This run uses the ASAP7 PDK with modified .lib files. The gates' delay, capacitance and power values were changed, so the results differ from those of the original ASAP7. The other PDK files (.lef, .gds, wire RC) are unchanged.

File: src/rtl/uart_cmd_pkg.sv
// Shared types and constants for the UART command-frame controller.
package uart_cmd_pkg;

    typedef enum logic [2:0] {
        IDLE,
        CMD,
        LEN,
        DATA,
        CSUM,
        HOLD
    } state_t;

    localparam logic [7:0] SYNC_BYTE   = 8'hA5;

    localparam logic [2:0] ERR_NONE    = 3'd0;
    localparam logic [2:0] ERR_CSUM    = 3'd1;
    localparam logic [2:0] ERR_LEN     = 3'd2;
    localparam logic [2:0] ERR_TIMEOUT = 3'd3;
    localparam logic [2:0] ERR_OVERRUN = 3'd4;

    // States in which a frame is partially received and the inter-byte timer runs.
    function automatic logic in_frame(input state_t s);
        return (s == CMD) || (s == LEN) || (s == DATA) || (s == CSUM);
    endfunction

endpackage

File: src/rtl/uart_rx_timeout.sv
// Inter-byte timeout counter: saturates at TIMEOUT_CYC and flags expiry while enabled.
module uart_rx_timeout #(
    parameter int TIMEOUT_CYC = 52080
) (
    input  logic clk,
    input  logic rst_n,
    input  logic clear,
    input  logic enable,
    output logic expired
);

    localparam int W = $clog2(TIMEOUT_CYC + 1);
    localparam logic [W-1:0] LIMIT = W'(TIMEOUT_CYC);

    logic [W-1:0] count;

    always_ff @(posedge clk or negedge rst_n) begin
        if (!rst_n) begin
            count <= '0;
        end else if (clear) begin
            count <= '0;
        end else if (enable && (count != LIMIT)) begin
            count <= count + W'(1);
        end
    end

    assign expired = enable && (count == LIMIT);

endmodule

File: src/rtl/uart_cmd_ctrl.sv
// Assembles UART bytes into SYNC/CMD/LEN/payload/CSUM frames, validates them
// and holds a good frame until the consumer acknowledges it.
module uart_cmd_ctrl
    import uart_cmd_pkg::*;
#(
    parameter  int MAX_LEN     = 16,
    parameter  int TIMEOUT_CYC = 52080,
    localparam int AW          = $clog2(MAX_LEN)
) (
    input  logic          clk,
    input  logic          rst_n,
    input  logic [7:0]    rx_data,
    input  logic          rx_rdy,
    output logic          clr_rdy,
    output logic          frame_vld,
    input  logic          frame_ack,
    output logic [7:0]    cmd,
    output logic [7:0]    len,
    input  logic [AW-1:0] pl_raddr,
    output logic [7:0]    pl_rdata,
    output logic          err_vld,
    output logic [2:0]    err_code
);

    localparam logic [7:0] MAX_LEN_B = 8'(MAX_LEN);

    state_t        state;
    logic [7:0]    sum;
    logic [7:0]    sum_next;
    logic [7:0]    len_m1;
    logic [AW-1:0] idx;
    logic [7:0]    payload [MAX_LEN];
    logic          accept;
    logic          expired;
    logic          wr_en;

    // rx_rdy stays high until our clear lands, so the cycle after an accept is masked.
    assign accept   = rx_rdy && !clr_rdy;
    assign sum_next = sum + rx_data;
    assign len_m1   = len - 8'd1;
    assign wr_en    = accept && !expired && (state == DATA);

    uart_rx_timeout #(
        .TIMEOUT_CYC (TIMEOUT_CYC)
    ) u_timeout (
        .clk     (clk),
        .rst_n   (rst_n),
        .clear   (accept),
        .enable  (in_frame(state)),
        .expired (expired)
    );

    always_ff @(posedge clk or negedge rst_n) begin
        if (!rst_n) begin
            state     <= IDLE;
            clr_rdy   <= 1'b0;
            frame_vld <= 1'b0;
            err_vld   <= 1'b0;
            err_code  <= ERR_NONE;
            cmd       <= 8'd0;
            len       <= 8'd0;
            sum       <= 8'd0;
            idx       <= '0;
        end else begin
            clr_rdy  <= accept;
            err_vld  <= 1'b0;
            err_code <= ERR_NONE;
            // Expiry beats a byte arriving in the same cycle; that byte is cleared and lost.
            if (expired) begin
                err_vld  <= 1'b1;
                err_code <= ERR_TIMEOUT;
                state    <= IDLE;
            end else begin
                case (state)
                    IDLE: begin
                        if (accept && (rx_data == SYNC_BYTE)) begin
                            state <= CMD;
                        end
                    end
                    CMD: begin
                        if (accept) begin
                            cmd   <= rx_data;
                            sum   <= rx_data;
                            state <= LEN;
                        end
                    end
                    LEN: begin
                        if (accept) begin
                            if (rx_data > MAX_LEN_B) begin
                                err_vld  <= 1'b1;
                                err_code <= ERR_LEN;
                                state    <= IDLE;
                            end else begin
                                len   <= rx_data;
                                sum   <= sum_next;
                                idx   <= '0;
                                state <= (rx_data == 8'd0) ? CSUM : DATA;
                            end
                        end
                    end
                    DATA: begin
                        if (accept) begin
                            sum <= sum_next;
                            idx <= idx + AW'(1);
                            if (8'(idx) == len_m1) begin
                                state <= CSUM;
                            end
                        end
                    end
                    CSUM: begin
                        if (accept) begin
                            if (sum_next == 8'd0) begin
                                frame_vld <= 1'b1;
                                state     <= HOLD;
                            end else begin
                                err_vld  <= 1'b1;
                                err_code <= ERR_CSUM;
                                state    <= IDLE;
                            end
                        end
                    end
                    HOLD: begin
                        // An ack releases the frame and lets a same-cycle byte start the next one.
                        if (frame_ack) begin
                            frame_vld <= 1'b0;
                            state     <= (accept && (rx_data == SYNC_BYTE)) ? CMD : IDLE;
                        end else if (accept) begin
                            err_vld  <= 1'b1;
                            err_code <= ERR_OVERRUN;
                        end
                    end
                    default: begin
                        state <= IDLE;
                    end
                endcase
            end
        end
    end

    // Payload storage is deliberately left unreset; only indices below len are meaningful.
    always_ff @(posedge clk) begin
        if (wr_en) begin
            payload[idx] <= rx_data;
        end
    end

    assign pl_rdata = payload[pl_raddr];

endmodule

File: config.mk
export PLATFORM = asap7
export DESIGN_NAME = uart_cmd_ctrl
export DESIGN_NICKNAME = d
export VERILOG_FILES = /design/src/rtl/uart_cmd_pkg.sv /design/src/rtl/uart_rx_timeout.sv /design/src/rtl/uart_cmd_ctrl.sv
export SDC_FILE = /design/constraint.sdc
export NUM_CORES = 1
export LEC_CHECK = 0
export ABC_AREA = 1
export BC_NLDM_LIB_FILES = /design/modified/asap7sc7p5t_AO_RVT_FF_nldm_211120.lib /design/modified/asap7sc7p5t_INVBUF_RVT_FF_nldm_220122.lib /design/modified/asap7sc7p5t_OA_RVT_FF_nldm_211120.lib /design/modified/asap7sc7p5t_SIMPLE_RVT_FF_nldm_211120.lib /design/modified/asap7sc7p5t_SEQ_RVT_FF_nldm_220123.lib
export BUFFER_PORTS_ARGS = -buffer_cell BUFx3_ASAP7_75t_R
export CORE_ASPECT_RATIO = 2
export CORE_MARGIN = 2
export CORE_UTILIZATION = 35
export CORNER = BC
export CTS_BUF_LIST = BUFx2_ASAP7_75t_R BUFx4_ASAP7_75t_R BUFx8_ASAP7_75t_R
export DETAILED_ROUTE_END_ITERATION = 12
export SLEW_MARGIN = 15
export SYNTH_ARGS = -nofsm -noshare
export SYNTH_HDL_FRONTEND = slang
export SYNTH_SLANG_ARGS = --single-unit
File: constraint.sdc
# times in ps, capacitances in fF
create_clock -name clk -period 555 [get_ports clk]
set_clock_uncertainty 5 [all_clocks]
set_input_delay 55.5 -clock clk [delete_from_list [all_inputs] [get_ports clk]]
set_output_delay 55.5 -clock clk [all_outputs]
set_load 5 [all_outputs]
File: asap7_excerpts/config.mk
# Excerpt of asap7/config.mk
# The design's config.mk overrides what is set with ?=.
export DONT_USE_CELLS          = *x1p*_ASAP7* *xp*_ASAP7*
export DONT_USE_CELLS          += SDF* ICG*
export IO_PLACER_H             ?= M4
export IO_PLACER_V             ?= M5
export PLACE_DENSITY ?= 0.60
export MIN_ROUTING_LAYER       ?= M2
export MIN_CLK_ROUTING_LAYER   ?= M4
export MAX_ROUTING_LAYER       ?= M7
File: asap7_excerpts/tech.lef
# Excerpt of asap7/lef/asap7_tech_1x_201209.lef
LAYER M1
  TYPE ROUTING ;
  DIRECTION VERTICAL ;
  PITCH 0.036 ;
  WIDTH 0.018 ;
END M1
LAYER M2
  TYPE ROUTING ;
  DIRECTION HORIZONTAL ;
  WIDTH 0.018 ;
  PITCH 0.045 0.036 ;
END M2
LAYER M3
  TYPE ROUTING ;
  DIRECTION VERTICAL ;
  PITCH 0.036 ;
  WIDTH 0.018 ;
END M3
LAYER M4
  TYPE ROUTING ;
  DIRECTION HORIZONTAL ;
  PITCH 0.048 ;
  WIDTH 0.024 ;
END M4
LAYER M5
  TYPE ROUTING ;
  DIRECTION VERTICAL ;
  PITCH 0.048 ;
  WIDTH 0.024 ;
END M5
LAYER M6
  TYPE ROUTING ;
  DIRECTION HORIZONTAL ;
  PITCH 0.064 ;
  WIDTH 0.032 ;
END M6
LAYER M7
  TYPE ROUTING ;
  DIRECTION VERTICAL ;
  PITCH 0.064 ;
  WIDTH 0.032 ;
  TYPE ROUTING ;
  DIRECTION VERTICAL ;
END M7
# Excerpt of asap7/lef/asap7sc7p5t_28_R_1x_220121a.lef
SITE asap7sc7p5t
  CLASS CORE ;
  SIZE 0.054 BY 0.270 ;
END asap7sc7p5t
File: asap7_excerpts/setRC.tcl
# Excerpt of asap7/setRC.tcl
# Resistance in kohm and capacitance in fF, per um of wire. Final timing uses extracted values instead.
set_layer_rc -layer M2 -resistance 4.62311E-02 -capacitance 1.84542E-01
set_layer_rc -layer M3 -resistance 3.63251E-02 -capacitance 1.53955E-01
set_layer_rc -layer M4 -resistance 2.03083E-02 -capacitance 1.89434E-01
set_layer_rc -layer M5 -resistance 1.93005E-02 -capacitance 1.71593E-01
set_layer_rc -layer M6 -resistance 1.18619E-02 -capacitance 1.76146E-01
set_layer_rc -layer M7 -resistance 1.25311E-02 -capacitance 1.47030E-01
set_wire_rc -signal -resistance 3.23151E-02 -capacitance 1.73323E-01
set_wire_rc -clock -resistance 5.13971E-02 -capacitance 1.44549E-01
File: asap7_excerpts/modified/cells.lib
/* modified .lib (not the original values) */
/* An excerpt, not the whole library; the values are the modified ones that the flow read. Cells:
   for some kinds of gate, the type with the most instances after synthesis (run 1). Some cells of
   the worst setup path after layout (run 1) are included. Some of that path's arcs have their delay
   table, with only the index points near the path's slews and loads. Where several tables fit an
   arc's edges, the slowest sets its delay; tables that set no delay on this path are left out. The
   other tables are samples, cut to their first index points. Units and nominal conditions, the same
   in each file, are given once. Other cells, attributes and tables are omitted. */
/* /design/modified/asap7sc7p5t_AO_RVT_FF_nldm_211120.lib (modified) */
library (asap7sc7p5t_AO_RVT_FF_nldm_211120) {
  delay_model : table_lookup;
  capacitive_load_unit (1,ff);
  leakage_power_unit : "1pW";
  time_unit : "1ps";
  voltage_unit : "1V";
  nom_voltage : 0.77;
  lu_table_template (delay_template_7x7_x1) {
    variable_1 : input_net_transition;
    variable_2 : total_output_net_capacitance;
  }
  power_lut_template (power_template_7x7_x1) {
    variable_1 : input_transition_time;
    variable_2 : total_output_net_capacitance;
  }
  cell (AOI21x1_ASAP7_75t_R) {
    area : 0.11664;
    leakage_power () {
      value : 41.2042;
    }
    pin (Y) {
      direction : output;
      function : "(!A1 * !B) + (!A2 * !B)";
      internal_power () {
        related_pin : "B";
        when : "(!A1 * !A2)";
        rise_power (power_template_7x7_x1) {
          index_1 ("5, 10");
          index_2 ("0.36, 0.72");
          values ( \
            "0.246848, 0.250482", \
            "0.242694, 0.24471" \
          );
        }
      }
    }
    pin (A1) {
      direction : input;
      capacitance : 1.07862;
      rise_capacitance : 1.06425;
      fall_capacitance : 1.07862;
    }
    pin (A2) {
      direction : input;
      capacitance : 0.9481;
      rise_capacitance : 0.947291;
      fall_capacitance : 0.9481;
    }
    pin (B) {
      direction : input;
      capacitance : 1.08021;
      rise_capacitance : 1.08021;
      fall_capacitance : 1.07804;
    }
  }
  cell (AOI22x1_ASAP7_75t_R) {
    area : 0.1458;
    pin (Y) {
      direction : output;
      function : "(!A1 * !B1) + (!A1 * !B2) + (!A2 * !B1) + (!A2 * !B2)";
      timing () {
        related_pin : "B1";
        timing_sense : negative_unate;
        timing_type : combinational;
        when : "(!A1 * A2 * B2)";
        cell_rise (delay_template_7x7_x1) {
          index_1 ("10, 20");
          index_2 ("0.72, 1.44, 2.88");
          values ( \
            "9.94266, 11.6954, 15.1871", \
            "11.9223, 13.8598, 17.4526" \
          );
        }
      }
    }
    pin (A1) {
      direction : input;
      capacitance : 1.04305;
      rise_capacitance : 1.04305;
      fall_capacitance : 1.02827;
    }
    pin (A2) {
      direction : input;
      capacitance : 1.16142;
      rise_capacitance : 1.16142;
      fall_capacitance : 1.16104;
    }
    pin (B1) {
      direction : input;
      capacitance : 0.959775;
      rise_capacitance : 0.95914;
      fall_capacitance : 0.959775;
    }
    pin (B2) {
      direction : input;
      capacitance : 1.08625;
      rise_capacitance : 1.07354;
      fall_capacitance : 1.08625;
    }
  }
}
/* /design/modified/asap7sc7p5t_INVBUF_RVT_FF_nldm_220122.lib (modified) */
library (asap7sc7p5t_INVBUF_RVT_FF_nldm_211120) {
  lu_table_template (delay_template_7x7_x1) {
    variable_1 : input_net_transition;
    variable_2 : total_output_net_capacitance;
  }
  cell (BUFx2_ASAP7_75t_R) {
    area : 0.0729;
    leakage_power () {
      value : 58.2757;
    }
    pin (Y) {
      direction : output;
      function : "A";
    }
    pin (A) {
      direction : input;
      capacitance : 0.646287;
      rise_capacitance : 0.646287;
      fall_capacitance : 0.645911;
    }
  }
  cell (BUFx3_ASAP7_75t_R) {
    area : 0.08748;
    pin (Y) {
      direction : output;
      function : "A";
      timing () {
        related_pin : "A";
        timing_sense : positive_unate;
        timing_type : combinational;
        cell_rise (delay_template_7x7_x1) {
          index_1 ("5, 10");
          index_2 ("23.04, 46.08");
          values ( \
            "40.9779, 67.2847", \
            "42.8996, 69.2024" \
          );
        }
      }
    }
    pin (A) {
      direction : input;
      capacitance : 0.776735;
      rise_capacitance : 0.77657;
      fall_capacitance : 0.776735;
    }
  }
  cell (INVx1_ASAP7_75t_R) {
    area : 0.04374;
    leakage_power () {
      value : 26.4191;
    }
    pin (Y) {
      direction : output;
      function : "!A";
      timing () {
        related_pin : "A";
        timing_sense : negative_unate;
        timing_type : combinational;
        cell_fall (delay_template_7x7_x1) {
          index_1 ("10, 20, 40, 80, 160, 320");
          index_2 ("0.72, 1.44, 2.88, 5.76, 11.52, 23.04");
          values ( \
            "6.26506, 8.41291, 12.0519, 19.0531, 33.131, 61.2854", \
            "7.88788, 10.7698, 15.2204, 22.5242, 36.5015, 64.6979", \
            "9.91208, 13.7977, 19.816, 28.8849, 43.3613, 71.5201", \
            "12.3025, 17.5165, 25.4623, 37.7645, 56.2171, 84.9237", \
            "14.8864, 21.8412, 32.5027, 48.5943, 73.6047, 110.93", \
            "16.9242, 26.24, 40.5443, 62.5222, 95.9863, 145.347" \
          );
        }
      }
    }
    pin (A) {
      direction : input;
      capacitance : 0.683716;
      rise_capacitance : 0.683678;
      fall_capacitance : 0.683716;
    }
  }
}
/* /design/modified/asap7sc7p5t_OA_RVT_FF_nldm_211120.lib (modified) */
library (asap7sc7p5t_OA_RVT_FF_nldm_211120) {
  lu_table_template (delay_template_7x7_x1) {
    variable_1 : input_net_transition;
    variable_2 : total_output_net_capacitance;
  }
  cell (OA21x2_ASAP7_75t_R) {
    area : 0.10206;
    leakage_power () {
      value : 54.4608;
    }
    pin (Y) {
      direction : output;
      function : "(A1 * B) + (A2 * B)";
      timing () {
        related_pin : "B";
        timing_sense : positive_unate;
        timing_type : combinational;
        when : "(A1 * A2)";
        cell_fall (delay_template_7x7_x1) {
          index_1 ("40, 80, 160");
          index_2 ("1.44, 2.88, 5.76");
          values ( \
            "29.8042, 32.7997, 37.9535", \
            "38.5018, 41.7336, 47.0616", \
            "50.4379, 54.0466, 59.6846" \
          );
        }
      }
    }
    pin (A1) {
      direction : input;
      capacitance : 0.556521;
      rise_capacitance : 0.549108;
      fall_capacitance : 0.556521;
    }
    pin (A2) {
      direction : input;
      capacitance : 0.583641;
      rise_capacitance : 0.583641;
      fall_capacitance : 0.583579;
    }
    pin (B) {
      direction : input;
      capacitance : 0.572689;
      rise_capacitance : 0.572689;
      fall_capacitance : 0.566327;
    }
  }
}
/* /design/modified/asap7sc7p5t_SIMPLE_RVT_FF_nldm_211120.lib (modified) */
library (asap7sc7p5t_SIMPLE_RVT_FF_nldm_250407) {
  lu_table_template (delay_template_7x7) {
    variable_1 : input_net_transition;
    variable_2 : total_output_net_capacitance;
  }
  power_lut_template (power_template_7x7) {
    variable_1 : input_transition_time;
    variable_2 : total_output_net_capacitance;
  }
  cell (AND3x1_ASAP7_75t_R) {
    area : 0.08748;
    pin (Y) {
      direction : output;
      function : "(A * B * C)";
      timing () {
        related_pin : "A";
        timing_sense : positive_unate;
        timing_type : combinational;
        cell_rise (delay_template_7x7) {
          index_1 ("20, 40");
          index_2 ("0.72, 1.44, 2.88");
          values ( \
            "22.4267, 25.3704, 30.4068", \
            "26.2836, 29.2568, 34.4231" \
          );
        }
      }
    }
    pin (A) {
      direction : input;
      capacitance : 0.574923;
      rise_capacitance : 0.574131;
      fall_capacitance : 0.574923;
    }
    pin (B) {
      direction : input;
      capacitance : 0.538953;
      rise_capacitance : 0.538953;
      fall_capacitance : 0.529123;
    }
    pin (C) {
      direction : input;
      capacitance : 0.567967;
      rise_capacitance : 0.567967;
      fall_capacitance : 0.557461;
    }
  }
  cell (AND4x1_ASAP7_75t_R) {
    area : 0.10206;
    cell_leakage_power : 38.9434;
    leakage_power () {
      value : 38.9434;
    }
    pin (Y) {
      direction : output;
      function : "(A * B * C * D)";
    }
    pin (A) {
      direction : input;
      capacitance : 0.578679;
      rise_capacitance : 0.577621;
      fall_capacitance : 0.578679;
    }
    pin (B) {
      direction : input;
      capacitance : 0.540196;
      rise_capacitance : 0.540196;
      fall_capacitance : 0.530918;
    }
    pin (C) {
      direction : input;
      capacitance : 0.538658;
      rise_capacitance : 0.538658;
      fall_capacitance : 0.528556;
    }
    pin (D) {
      direction : input;
      capacitance : 0.554449;
      rise_capacitance : 0.554449;
      fall_capacitance : 0.543706;
    }
  }
  cell (FAx1_ASAP7_75t_R) {
    area : 0.20412;
    cell_leakage_power : 100.347;
    leakage_power () {
      value : 100.347;
    }
    pin (CON) {
      direction : output;
      function : "(!A * !B) + (!A * !CI) + (!B * !CI)";
      timing () {
        related_pin : "A";
        timing_sense : negative_unate;
        timing_type : combinational;
        cell_rise (delay_template_7x7) {
          index_1 ("5, 10");
          index_2 ("0.72, 1.44, 2.88");
          values ( \
            "18.8218, 23.8868, 33.9056", \
            "20.6365, 25.7186, 35.7671" \
          );
        }
      }
    }
    pin (SN) {
      direction : output;
      function : "(A * B * !CI) + (A * !B * CI) + (!A * B * CI) + (!A * !B * !CI)";
    }
    pin (A) {
      direction : input;
      capacitance : 1.63462;
      rise_capacitance : 1.63462;
      fall_capacitance : 1.63312;
    }
    pin (B) {
      direction : input;
      capacitance : 1.79358;
      rise_capacitance : 1.79097;
      fall_capacitance : 1.79358;
    }
    pin (CI) {
      direction : input;
      capacitance : 1.32103;
      rise_capacitance : 1.31923;
      fall_capacitance : 1.32103;
    }
  }
  cell (NAND2x1_ASAP7_75t_R) {
    area : 0.08748;
    cell_leakage_power : 32.13;
    leakage_power () {
      value : 32.13;
    }
    pin (Y) {
      direction : output;
      function : "(!A) + (!B)";
      timing () {
        related_pin : "A";
        timing_sense : negative_unate;
        timing_type : combinational;
        cell_rise (delay_template_7x7) {
          index_1 ("5, 10");
          index_2 ("0.72, 1.44, 2.88");
          values ( \
            "10.159, 12.7819, 17.8806", \
            "12.3061, 14.9447, 20.0781" \
          );
        }
      }
    }
    pin (A) {
      direction : input;
      capacitance : 0.981872;
      rise_capacitance : 0.981872;
      fall_capacitance : 0.951232;
    }
    pin (B) {
      direction : input;
      capacitance : 0.9833;
      rise_capacitance : 0.981835;
      fall_capacitance : 0.9833;
    }
  }
  cell (NOR2x1_ASAP7_75t_R) {
    area : 0.08748;
    cell_leakage_power : 31.6523;
    leakage_power () {
      value : 31.6523;
    }
    pin (Y) {
      direction : output;
      function : "(!A * !B)";
      timing () {
        related_pin : "B";
        timing_sense : negative_unate;
        timing_type : combinational;
        cell_fall (delay_template_7x7) {
          index_1 ("10, 20, 40");
          index_2 ("0.72, 1.44");
          values ( \
            "6.10062, 7.8022", \
            "7.57685, 9.82679", \
            "9.55993, 12.4845" \
          );
        }
      }
      internal_power () {
        related_pin : "B";
        rise_power (power_template_7x7) {
          index_1 ("5, 10");
          index_2 ("0.72, 1.44, 2.88");
          values ( \
            "0.845027, 0.864555, 0.880262", \
            "0.823314, 0.839509, 0.860852" \
          );
        }
      }
    }
    pin (A) {
      direction : input;
      capacitance : 1.03497;
      rise_capacitance : 1.00011;
      fall_capacitance : 1.03497;
    }
    pin (B) {
      direction : input;
      capacitance : 1.04898;
      rise_capacitance : 1.04898;
      fall_capacitance : 1.04712;
    }
  }
  cell (OR4x1_ASAP7_75t_R) {
    area : 0.10206;
    cell_leakage_power : 29.3647;
    leakage_power () {
      value : 29.3647;
    }
    pin (Y) {
      direction : output;
      function : "(A) + (B) + (C) + (D)";
      timing () {
        related_pin : "A";
        timing_sense : positive_unate;
        timing_type : combinational;
        cell_rise (delay_template_7x7) {
          index_1 ("5, 10");
          index_2 ("0.72, 1.44, 2.88");
          values ( \
            "10.2705, 12.3911, 16.368", \
            "11.738, 13.8611, 17.8497" \
          );
        }
      }
    }
    pin (A) {
      direction : input;
      capacitance : 0.689777;
      rise_capacitance : 0.689777;
      fall_capacitance : 0.688149;
    }
    pin (B) {
      direction : input;
      capacitance : 0.644327;
      rise_capacitance : 0.632251;
      fall_capacitance : 0.644327;
    }
    pin (C) {
      direction : input;
      capacitance : 0.642951;
      rise_capacitance : 0.629649;
      fall_capacitance : 0.642951;
    }
    pin (D) {
      direction : input;
      capacitance : 0.661965;
      rise_capacitance : 0.647504;
      fall_capacitance : 0.661965;
    }
  }
  cell (TIEHIx1_ASAP7_75t_R) {
    area : 0.04374;
    cell_leakage_power : 0.44972;
    leakage_power () {
      value : 0.44972;
    }
    pin (H) {
      direction : output;
      function : "1";
    }
  }
  cell (XOR2x2_ASAP7_75t_R) {
    area : 0.16038;
    cell_leakage_power : 132.485;
    leakage_power () {
      value : 132.485;
    }
    pin (Y) {
      direction : output;
      function : "(A * !B) + (!A * B)";
      timing () {
        related_pin : "A";
        timing_sense : non_unate;
        timing_type : combinational;
        cell_rise (delay_template_7x7) {
          index_1 ("5, 10");
          index_2 ("1.44, 2.88");
          values ( \
            "22.5321, 25.0538", \
            "23.9633, 26.4891" \
          );
        }
      }
    }
    pin (A) {
      direction : input;
      capacitance : 0.896243;
      rise_capacitance : 0.826847;
      fall_capacitance : 0.896243;
    }
    pin (B) {
      direction : input;
      capacitance : 0.973566;
      rise_capacitance : 0.973566;
      fall_capacitance : 0.96768;
    }
  }
}
/* /design/modified/asap7sc7p5t_SEQ_RVT_FF_nldm_220123.lib (modified) */
library (asap7sc7p5t_SEQ_RVT_FF_nldm_220123) {
  lu_table_template (delay_template_7x7) {
    variable_1 : input_net_transition;
    variable_2 : total_output_net_capacitance;
  }
  power_lut_template (passive_power_template_7x1) {
    variable_1 : input_transition_time;
  }
  cell (DFFHQNx1_ASAP7_75t_R) {
    area : 0.2916;
    leakage_power () {
      value : 64.8001;
    }
    pin (QN) {
      direction : output;
      function : "IQN";
      timing () {
        related_pin : "CLK";
        timing_sense : non_unate;
        timing_type : rising_edge;
        cell_rise (delay_template_7x7) {
          index_1 ("5, 10");
          index_2 ("0.72, 1.44");
          values ( \
            "33.0798, 36.3445", \
            "34.6212, 37.8469" \
          );
        }
      }
    }
    pin (CLK) {
      direction : input;
      capacitance : 0.422828;
      rise_capacitance : 0.419134;
      fall_capacitance : 0.422828;
      internal_power () {
        when : "(!D * !QN)";
        fall_power (passive_power_template_7x1) {
          index_1 ("5, 10");
          values ( \
            "0.627747, 0.62268" \
          );
        }
      }
    }
    pin (D) {
      direction : input;
      capacitance : 0.503293;
      rise_capacitance : 0.503293;
      fall_capacitance : 0.501597;
    }
    ff (IQN,IQNN) {
      clocked_on : "CLK";
      next_state : "!D";
    }
  }
}
# results with the modified .lib
; ---- Yosys cells after proc, flatten, opt, wreduce, memory -nomap -nowiden
; Memories as Yosys holds them, arrays and structs flattened.
; Index checks and enable logic that the tools add are counted.
[word_totals]
in_bits = 16
out_inout_bits = 30
mem_bits_rw = 128
register_bits = 53
mem_count = 1
[op_classes]
n_addsub = 4
n_mux = 46
reduce_logical = 24
n_bitwise = 2
n_eq_ne = 23
order_cmp = 1
[memory_table]
columns = memory, depth, word_bits, read_ports, rd_clocked_by_memory_dff, write_ports, line_no
row1 = payload, 16, 8, 1, 0, 1, uart_cmd_ctrl.sv:32  ; logic [7:0] payload [MAX_LEN];
[op_table]
columns = op, count
row1 = $mux 3, 14
row2 = $mux 16, 2
row3 = $mux 8, 4
row4 = $pmux 8 s3, 1
row5 = $ne 3x3->1 const B, 6
row6 = $pmux 3 s6, 1
row7 = $add 16x1->16 const B, 1
row8 = $eq 16x16->1 const B, 1
row9 = $logic_not 8->1, 2
row10 = $ne 16x16->1 const B, 1
row11 = $mux 1, 15
row12 = $mux 4, 3
row13 = $ne 2x2->1 const B, 6
row14 = $reduce_and 5->1, 2
row15 = $pmux 3 s3, 1
row16 = $add 8x8->8, 1
row17 = $eq 4x8->1, 1
row18 = $eq 8x8->1 const B, 1
row19 = $gt 8x5->1 const B, 1
row20 = $pmux 4 s2, 1
row21 = $sub 8x1->8 const B, 1
row22 = $reduce_and 7->1, 1
row23 = $eq 3x2->1 const B, 2
row24 = $eq 3x3->1 const B, 2
row25 = 17 further kinds, 29

; ---- Depth between registers and ports, before layout
; Gate-level depths: netlist (run 1).
[logic_depth]
ltp_word = 10
ltp_mapped = 14
ltp_nobuf = 14

; ---- Cells and area by module
; Synthesis (run 1) repeated with hierarchy kept, for this count alone.
[hier_totals]
hier_cells = 1223
hier_area_um2 = 152.842
[by_module_without_submodules]
columns = mod, cells_each, n_inst, area_per_inst_um2, seq_area_each_um2
row1 = uart_cmd_ctrl, 1054, 1, 132.940, 51.351
row2 = uart_rx_timeout, 169, 1, 19.902, 6.065

; ---- Worst setup path before layout (run 1)
; No wires, ideal clock.
[synth_timing]
kind = input to output
start = input pl_raddr[0]
end = output pl_rdata[5]
setup_slack_ps = 290.0
stages = 7
t_arrival_ps = 204.5
n_path_buf = 2
t_required_ps = 494.5
cell_sequence = BUFx2 -> BUFx2 -> OA21x2 -> OA21x2 -> AOI21x1 -> AOI22x1 -> INVx1
[synth_between]
elab_chain_cells = 1
[synth_rtl]
columns = element, line_no
row1 = from (decl), uart_cmd_ctrl.sv:19  ; input logic [AW-1:0] pl_raddr,
row2 = $mem_v2 16x8, n/a
row3 = to (decl), uart_cmd_ctrl.sv:20  ; output logic [7:0] pl_rdata,
; Every way passes these cells.

; ---- Worst setup path in the final report (run 1)
[layout_timing]
start = input pl_raddr[1]
end = output pl_rdata[7]
; Same word-level chain as after synthesis.

; ---- The excerpt's cells in the synthesized netlist (run 1)
[synth_cell_usage]
columns = cell, count, area_um2
row1 = INVx1, 243, 10.629
row2 = AOI21x1, 237, 27.644
row3 = NOR2x1, 157, 13.734
row4 = DFFHQNx1, 128, 37.325
row5 = BUFx2, 72, 5.249
row6 = AND4x1, 66, 6.736
row7 = OA21x2, 64, 6.532
row8 = NAND2x1, 58, 5.074
row9 = AND3x1, 30, 2.624
row10 = BUFx3, 19, 1.662
row11 = AOI22x1, 10, 1.458
row12 = XOR2x2, 9, 1.443
row13 = OR4x1, 3, 0.306
row14 = FAx1, 1, 0.204
row15 = TIEHIx1, 1, 0.044
row16 = other types (20), 249, 44.454
row17 = all cells, 1347, 165.118

; ---- Worst setup path after layout (run 1), arc by arc
; Loads are pin plus wire capacitance. Wire resistance can move a delay away from a plain table lookup.
[layout_path_start]
kind = input to output
port_arrival_ps = 55.5
[layout_path_arcs]
columns = cell, arc, edges, wire_delay_in_ps, input_slew_ps, fanout, load_cap_fF, cell_delay_ps, out_arrival_ps
row1 = BUFx3, A to Y, rise to rise, 0.1, 0.2, 31, 27.42, 40.1, 95.7
row2 = INVx1, A to Y, rise to fall, 9.3, 85.1, 11, 7.58, 44.2, 149.3
row3 = BUFx3, A to Y, fall to fall, 0.3, 60.2, 32, 27.50, 48.9, 198.5
row4 = OA21x2, B to Y, fall to fall, 21.4, 95.7, 1, 1.33, 40.6, 260.4
row5 = OAI21x1, B to Y, fall to rise, 0.1, 16.1, 1, 0.60, 9.0, 269.5
row6 = AND3x1, A to Y, rise to rise, 0.0, 34.2, 1, 1.14, 26.9, 296.4
row7 = NOR2x1, B to Y, rise to fall, 0.1, 14.2, 1, 1.04, 7.5, 304.1
row8 = AOI22x1, B1 to Y, fall to rise, 0.1, 18.3, 1, 0.72, 11.6, 315.7
row9 = INVx1, A to Y, rise to fall, 0.1, 12.9, 1, 0.88, 7.2, 323.0
row10 = BUFx3, A to Y, fall to fall, 0.1, 8.3, 1, 5.32, 21.8, 344.8
[layout_path_end]
t_arrival_ps = 345.5
t_required_ps = 494.5
setup_slack_ps = 149.0

# results with the modified .lib
==> results_dict.tcl, run 1 <==
set metrics [dict create \
    outcome "completed" \
    ctsResizeCount 0 \
    coreArea_um2 466.3 \
    p_int_uw 1248 \
    clkTransAtPathRegs_ps 16 \
    max-vdd-ir-drop_uv 2862 \
    tns_ps 0 \
    slowest_stage "BUFx3" \
    p_total_uw 2105 \
    finalSetupViolations 0 \
    fill_cells 2377 \
    die_w_um 19.36 \
    slew_headroom 0.3486 \
    grt_pass1_vias 10440 \
    maxSlewViolCount 0 \
    critical-path-max-stage-delay_ps 49 \
    clk_latency_ps 68 \
    wl_per_cell_um 2.289 \
    rsz0062_at_grt "false" \
    worstReg2RegStart "state[2]$_DFFE_PN0P_" \
    multi_input_area_um2 88.92 \
    power_frac_comb 0.459 \
    swShare 0.4071 \
    period_minus_slack_ps 406.0 \
    syn_inst 1347 \
    seq_area_um2 57.42 \
    vias 11096 \
    min_period_over_period 0.7315 \
    grtUsagem4 0.01526 \
    root_buffer "BUFx8" \
    clock_power_share 0.167 \
    routed_via_density 6.845 \
    first_iter_violations 266 \
    cp_common_cell "BUFx3" \
    worstPathArrival_ps 346 \
    seq_area_frac_synth 0.3477 \
    h-tree-depth 4 \
    final_common_cell "INVx1" \
    cts_setup_buffers 0 \
    power_density_mw_per_mm2 12000 \
    grt_use_total 0.06766 \
    final_cell_mix "INVx1, AOI21x1, NOR2x1" \
    ant_nets 0 \
    rr_endpoint "payload[13][4]$_DFFE_PP_" \
    yosysWarningCount 1 \
    seq_power_share 0.374 \
    hold_class "in -> async" \
    first_pass_iters 4 \
    grt-ovfl-total 0 \
    clk_path_buf_depth 2 \
    initial_core_util 0.3541 \
    maxCapViolations 0 \
    clock-sinks 181 \
    grt_max_degree 77 \
    syn_to_final_growth_pct 6.251 \
    hold_viol_final 0 \
    drcViolationCount 0 \
    dieArea_um2 672.0 \
    path_max_fanout 32 \
    grt.busiest_layer "M3" \
    gp_congestion 0.5664 \
    use_m2 0.1246 \
    grt_pass1_wl_mm 5.676 \
    diodes 0 \
    worstMarginPinSlew_ps 208.5 \
    hpwlAfterDp_mm 2.660 \
    cts_hold_buf 0 \
    ff2ff_path_depth 9 \
    totalWireLength_mm 3.711 \
    fin_nets 1399 \
    ys_ff_latch 181 \
    cp_data_required_time_ps 495 \
    p_sw_uw 857.0 \
    pin_count 46 \
    synth.avg_cell_area_um2 0.1226 \
    cts_tree "done" \
    synth_area_um2 165.1 \
    synth_cell_types 35 \
    io_buffers 45 \
    die_y_um 34.72 \
    start_kind "primary input" \
    numCtsBuffers 17 \
    rows 113 \
    critical_path_class "in -> out" \
    rrSetupSlack_ps 168 \
    clock.fmax_mhz 2463 \
    grtUsagem3 0.1645 \
    drive_gt1_frac 0.1677 \
    crit_chain "BUFx3 -> INVx1 -> BUFx3 -> OA21x2 -> OAI21x1 -> AND3x1 -> NOR2x1 -> AOI22x1 -> INVx1 -> BUFx3" \
    cp-end-kind "primary output" \
    leakagePower_uw 0.04982 \
]
[routing by layer]
layer / share of wire / vias to the layer above / routed length [µm]
M7: 0 / - / 0
M6: 0 / 0 / 0
M5: 0.022 / 0 / 82
M4: 0.054 / 48 / 200
M3: 0.59 / 384 / 2186
M2: 0.33 / 6282 / 1241
M1: - / 4382 / -
[synth_stat cells (all sizes together)]
cell type	count	area [µm²]
AO31	4	0.9331
FA	1	0.2041
AND2	24	2.158
INV	247	10.89
AOI21	237	27.64
OA21	64	6.532
NOR3	25	4.010
AND3	31	2.726
BUF	95	7.844
NAND2	59	5.220
DFFHQN	128	37.32
NOR2	189	18.40
DFFASRHQN	53	20.09
AOI211	5	0.8748
AO21	60	5.249
AO221	16	2.333
AOI221	1	0.2041
AND4	66	6.736
AOI22	10	1.458
OR2	1	0.08748
XNOR2	5	0.8019
XOR2	9	1.443
OR4	3	0.3062
NAND3	2	0.3208
OAI21	11	1.283
TIEHI	1	0.04374
[worst max-delay path, delay by kind of cell]
family                 cells  cell delay, ps
buffers and inverters      5             162
AND/OR/NAND/NOR            2              34
AO/OA/AOI/OAI              3              61
[metrics by stage]
stage / std cells / hold WS (ps) / area, µm² / setup slack (ps) / utilization
global route: 1621 / 10.80 / 175.4 / 143.6 / 0.3763
floorplan: 1399 / 33.93 / 167.4 / 290.0 / -
finish: 1621 / 13.25 / 175.4 / 149.0 / 0.3763
CTS: 1620 / 6.955 / 175.4 / 157.6 / 0.3761
global placement: 1588 / 35.96 / 171.3 / 163.8 / 0.3673
detailed placement: 1588 / 36.35 / 171.3 / 157.5 / 0.3673
[final cells by class]
cell class,instances,area share
Sequential cell,181,0.3273
Multi-Input combinational cell,823,0.5069
Clock inverter,12,0.005153
Inverter,247,0.06208
Timing Repair Buffer,59,0.02967
Clock buffer,20,0.01820
Tie cell,53,0.01321
Tap cell,226,0.03756
[logic make-up (layout without fill, tap and decap cells)]
family	count (synthesis)	after routing	synth area share
AO/OA/AOI/OAI	408	408	0.2817
AND/OR/NAND/NOR	400	400	0.2420
buffers and inverters	342	338	0.1135
flip-flops	181	181	0.3477
XOR/XNOR	14	14	0.01360
other	1	53	0.0002649
adder cells (fa/ha/maj)	1	1	0.001236
[sequential cells by signal, summed over array words and instances (netlist names)]
register / cells
state: 3
sum: 8
frame_vld: 1
clr_rdy: 1
payload: 128
idx: 4
u_timeout.count: 16
err_code: 3
err_vld: 1
cmd: 8
len: 8
[power by group through the flow]
stage               registers [µW]  logic [µW]  clock network, µW
floorplan                      785         908                  0
global placement               804         960                  0
detailed placement             805         969                  0
CTS                            790         971                357
global route                   799        1020                369
finish                         788         966                351
[worst max-delay path by stage]
stage	start	endpoint	cells past startpoint
2_1_floorplan	pl_raddr[0]	pl_rdata[5]	7
3_3_place_gp	pl_raddr[1]	pl_rdata[7]	10
3_5_place_dp	pl_raddr[1]	pl_rdata[5]	10
4_1_cts	pl_raddr[1]	pl_rdata[5]	10
5_1_grt	pl_raddr[1]	pl_rdata[2]	10
6_report	pl_raddr[1]	pl_rdata[7]	10
Note: power is estimated with default switching activity, not from simulation.
==> run 2, diff against run 1 <==
Clock period 555 ps to 350 ps, I/O delays scaled along.
# results with the modified .lib
==> results_dict.tcl, run 2 (synthesis results as in run 1) <==
set metrics [dict create \
    max-vdd-ir-drop_uv 3948 \
    wl_per_cell_um 2.327 \
    path_max_fanout 32 \
    period_minus_slack_ps 294.6 \
    io_buffers 45 \
    fill_cells 2366 \
    worstMarginPinSlew_ps 180.9 \
    critical_path_class "reg -> reg" \
    grt_use_total 0.07036 \
    die_w_um 19.36 \
    h-tree-depth 4 \
    grt_pass1_vias 10652 \
    outcome "completed" \
    finalSetupViolations 0 \
    top_regs "payload: 128 flops, u_timeout.count: 16 flops" \
    slew_headroom 0.4346 \
    grt-ovfl-total 0 \
    cp_data_required_time_ps 410 \
    cp-end-kind "flop" \
    routed_via_density 6.838 \
    worstPathArrival_ps 355 \
    rows 113 \
    clk_latency_ps 69 \
    tns_ps 0 \
    clkTransAtPathRegs_ps 18 \
    m3WireLength_mm 2.281 \
    clock.fmax_mhz 3395 \
    m4_wirelength_um 233 \
    min_period_over_period 0.8416 \
    p_total_uw 3368 \
    fin_nets 1429 \
    totalWireLength_mm 3.842 \
    grt_max_degree 50 \
    largest_reg_flops 128 \
    start_kind "flop" \
    root_buffer "BUFx8" \
    vias 11289 \
    first_pass_iters 4 \
    power_density_mw_per_mm2 18860 \
    final_cell_mix "INVx1, AOI21x1, NOR2x1" \
    first_iter_violations 219 \
    drive_gt1_frac 0.1860 \
    syn_to_final_growth_pct 8.150 \
    numCtsBuffers 17 \
    ant_nets 0 \
    multi_input_area_um2 88.92 \
    gp_congestion 0.5596 \
    maxCapViolations 0 \
    seq_area_um2 57.42 \
    registers.top_by_ff_count "payload" \
    diodes 0 \
    drcViolationCount 0 \
    final_common_cell "INVx1" \
    grt_pass1_wl_mm 5.876 \
    cts_setup_buffers 0 \
    wl_m2_mm 1.234 \
    cts_tree "done" \
    initial_core_util 0.3541 \
    dieArea_um2 672.0 \
    maxSlewViolCount 0 \
    rsz0062_at_grt "false" \
    hold_viol_final 0 \
    hpwlAfterDp_mm 2.768 \
    clk_path_buf_depth 2 \
    pin_count 46 \
    clock-sinks 181 \
    leakagePower_uw 0.05156 \
    hold_class "in -> async" \
    die_y_um 34.72 \
    coreArea_um2 466.3 \
]
-- run 2: changes by cell type in the layout (fill, tap and decap cells not counted), sizes merged --
| cell | delta |
|---|---|
| CKINVDC | +1 |
| INV | +1 |
| BUF | +28 |
-- run 2: final timing paths --
| path | start | end | slack, ps | depth (start not counted) |
|---|---|---|---|---|
| hold reg to reg | payload[5][0]$_DFFE_PP_ | payload[5][0]$_DFFE_PP_ | 37 | 3 |
| setup reg to reg | state[0]$_DFFE_PN0P_ | payload[4][4]$_DFFE_PP_ | 55 | 9 |
| max in group asynchronous | rst_n | sum[5]$_DFFE_PN0P_ | 276 | 4 |
| setup / recovery | state[0]$_DFFE_PN0P_ | payload[4][4]$_DFFE_PP_ | 55 | 9 |
| hold / removal | rst_n | sum[3]$_DFFE_PN0P_ | 6 | 3 |
| min in group clk | frame_ack | err_code[2]$_DFF_PN0_ | 7 | 5 |
-- run 2: power breakdown --
part | internal [µW] | switching, µW | leakage (µW) | total, µW
clock | 288 | 282 | 0.00243 | 570
combinational | 626 | 922 | 0.0383 | 1550
sequential | 1080 | 170 | 0.0108 | 1250
total | 1990 | 1370 | 0.0516 | 3370
-- run 2: timing repair --
action | CTS | global route
gates resized for setup | 0 | 0
hold endpoints to repair | 57 | 0
hold buffers | 7 | 0
-- run 2: cell type report --
cell class | count | area share
Tap cell | 226 | 0.03690
Inverter | 247 | 0.06099
Clock inverter | 14 | 0.007430
Multi-Input combinational cell | 823 | 0.4980
Sequential cell | 181 | 0.3215
Timing Repair Buffer | 89 | 0.04499
Clock buffer | 18 | 0.01723
Tie cell | 53 | 0.01298
-- run 2: metrics by stage --
step | cells | util | cell area [µm²] | worst slack, ps | hold WS [ps]
6_report | 1651 | 0.3830 | 178.6 | 55.45 | 6.162
5_1_grt | 1651 | 0.3830 | 178.6 | 45.15 | 4.343
4_1_cts | 1651 | 0.3830 | 178.6 | 56.11 | 2.576
3_5_place_dp | 1612 | 0.3725 | 173.7 | 53.14 | 36.61
3_3_place_gp | 1612 | 0.3725 | 173.7 | 54.46 | 35.87
2_1_floorplan | 1399 | - | 167.4 | 94.58 | 13.43
-- run 2: worst max-delay path: stages (launching register included) --
cell         delay, ps
DFFASRHQNx1         60
INVx2               20
OA21x2              33
NOR2x2              11
INVx2                9
AO31x2              25
INVx4               13
AND2x2              71
AOI21x1             22
NOR2x1              10
-- run 2: metal layers --
metal,track usage,part of all wire,vias to the layer above
M1,-,-,4441
M2,0.1256,0.32,6382
M3,0.1735,0.59,415
M4,0.01720,0.061,51
M5,0.01794,0.024,0
M6,0,0,0
M7,0,0,-
==> run 3, diff against run 2 <==
Clock period 350 ps to 280 ps, I/O delays scaled along.
# results with the modified .lib
==> results_dict.tcl, run 3 (synthesis results as in run 1) <==
set metrics [dict create \
    leakagePower_uw 0.05269 \
    worstPathArrival_ps 317 \
    ff2ff_path_depth 11 \
    syn_to_final_growth_pct 9.103 \
    vias 11382 \
    outcome "completed" \
    rows 113 \
    maxSlewViolCount 0 \
    die_y_um 34.72 \
    registers.top_by_ff_count "payload" \
    worstHoldPathCells 4 \
    worstMarginPinSlew_ps 147.6 \
    coreArea_um2 466.3 \
    hold_path_end "clr_rdy$_DFF_PN0_" \
    p_total_uw 4264 \
    cts_tree "done" \
    grt_pass1_vias 10820 \
    final_util 0.3864 \
    final_common_cell "INVx1" \
    grt_pass1_wl_mm 5.880 \
    grt-ovfl-total 0 \
    fin_area_um2 180.2 \
    rsz0062_at_grt "true" \
    final_cell_mix "INVx1, AOI21x1, NOR2x1" \
    first_iter_violations 172 \
    die_w_um 19.36 \
    grt_use_total 0.07082 \
    gp_congestion 0.5962 \
    startpoint "sum[0]$_DFFE_PN0P_" \
    worstReg2RegStart "sum[0]$_DFFE_PN0P_" \
    min_from "rx_rdy" \
    initial_core_util 0.3541 \
    slew_headroom 0.5388 \
    holdWs_ps 2.775 \
    start_kind "flop" \
    max-vdd-ir-drop_uv 6273 \
    drive_gt1_frac 0.1971 \
    clock.fmax_mhz 3728 \
    totalWireLength_mm 3.869 \
    post_dp_cell_area_um2 174.9 \
    hold_class "in -> reg" \
    cp_data_required_time_ps 329 \
    maxCapViolations 0 \
    min_period_over_period 0.9580 \
    diodes 0 \
    hpwlAfterDp_mm 2.843 \
    ant_nets 0 \
    io_buffers 45 \
    rr_endpoint "err_vld$_DFF_PN0_" \
    pin_count 46 \
    top_regs "payload: 128 flops, u_timeout.count: 16 flops" \
    drcViolationCount 0 \
    h-tree-depth 4 \
    clkTransAtPathRegs_ps 18 \
    path_max_fanout 3 \
    first_pass_iters 3 \
    clk_path_buf_depth 2 \
    cp-end-kind "flop" \
    dieArea_um2 672.0 \
    clock-sinks 181 \
    wl_per_cell_um 2.321 \
    period_minus_slack_ps 268.2 \
    power_density_mw_per_mm2 23670 \
    finalSetupViolations 0 \
    tns_ps 0 \
    largest_reg_flops 128 \
    routed_via_density 6.828 \
    hold_viol_final 0 \
    numCtsBuffers 17 \
    fin_nets 1445 \
    clk_latency_ps 70 \
    rrSetupSlack_ps 12 \
    critical_path_class "reg -> reg" \
    grt_max_degree 43 \
    root_buffer "BUFx8" \
]
-- run 3: changes by cell type in the layout (fill, tap and decap cells not counted), sizes merged --
cell	previous run	this run
BUF	107	125
CKINVDC	1	0
INV	260	259
-- run 3: how the worst max path moves through the flow --
stage	to	slack, ps	cells past startpoint
floorplan	payload[7][0]$_DFFE_PP_	25	11
global placement	err_vld$_DFF_PN0_	10	13
detailed placement	err_vld$_DFF_PN0_	9	13
CTS	pl_rdata[3]	5	8
global route	err_vld$_DFF_PN0_	-2	11
finish	err_vld$_DFF_PN0_	12	11
-- run 3: per-stage QoR --
stage	instances	setup slack (ps)
finish	1667	11.77
global route	1667	-2.018
CTS	1665	4.673
detailed placement	1624	9.432
global placement	1624	10.30
floorplan	1399	24.58
-- run 3: layout make-up --
| type | instances | area [µm²] |
|---|---|---|
| Clock buffer | 20 | 3.397 |
| Multi-Input combinational cell | 823 | 88.92 |
| Sequential cell | 181 | 57.42 |
| Fill cell | 2378 | 286.1 |
| Clock inverter | 12 | 0.9477 |
| Tie cell | 53 | 2.318 |
| Inverter | 247 | 10.92 |
| Timing Repair Buffer | 105 | 9.637 |
| Tap cell | 226 | 6.590 |
-- run 3: timing repair --
| item | in CTS | in global routing |
|---|---|---|
| endpoints found under the hold margin | 59 | 0 |
| hold buffers | 9 | 0 |
| setup buffers | 0 | 2 |
| setup endpoints to repair | 0 | 4 |
| gates resized for setup | 0 | 2 |
-- run 3: layer usage --
layer	share of wire	wire length (µm)	GRT usage	up-vias
M1	-	-	-	4473
M2	0.32	1224	0.1242	6447
M3	0.60	2317	0.1758	384
M4	0.058	226	0.01861	74
M5	0.024	94	0.01718	2
M6	0	0	0	2
M7	0.0016	6	0.0008308	-
-- run 3: worst max-delay path, stage by stage, from the launching register on --
cell and delay (ps):
DFFASRHQNx1 50, NOR2x1 14, FAx1 63, INVx1 16, NOR2x1 11, OAI21x1 10, NOR3x1 14, NAND2x1 13
NOR2x1 15, AOI21x1 16, AOI211x1 13, INVx1 9
-- run 3: report_power, final --
part           switching [µW]  internal (µW)
Clock                     345            385
Combinational            1170            803
Sequential                211           1350
Total                    1730           2540
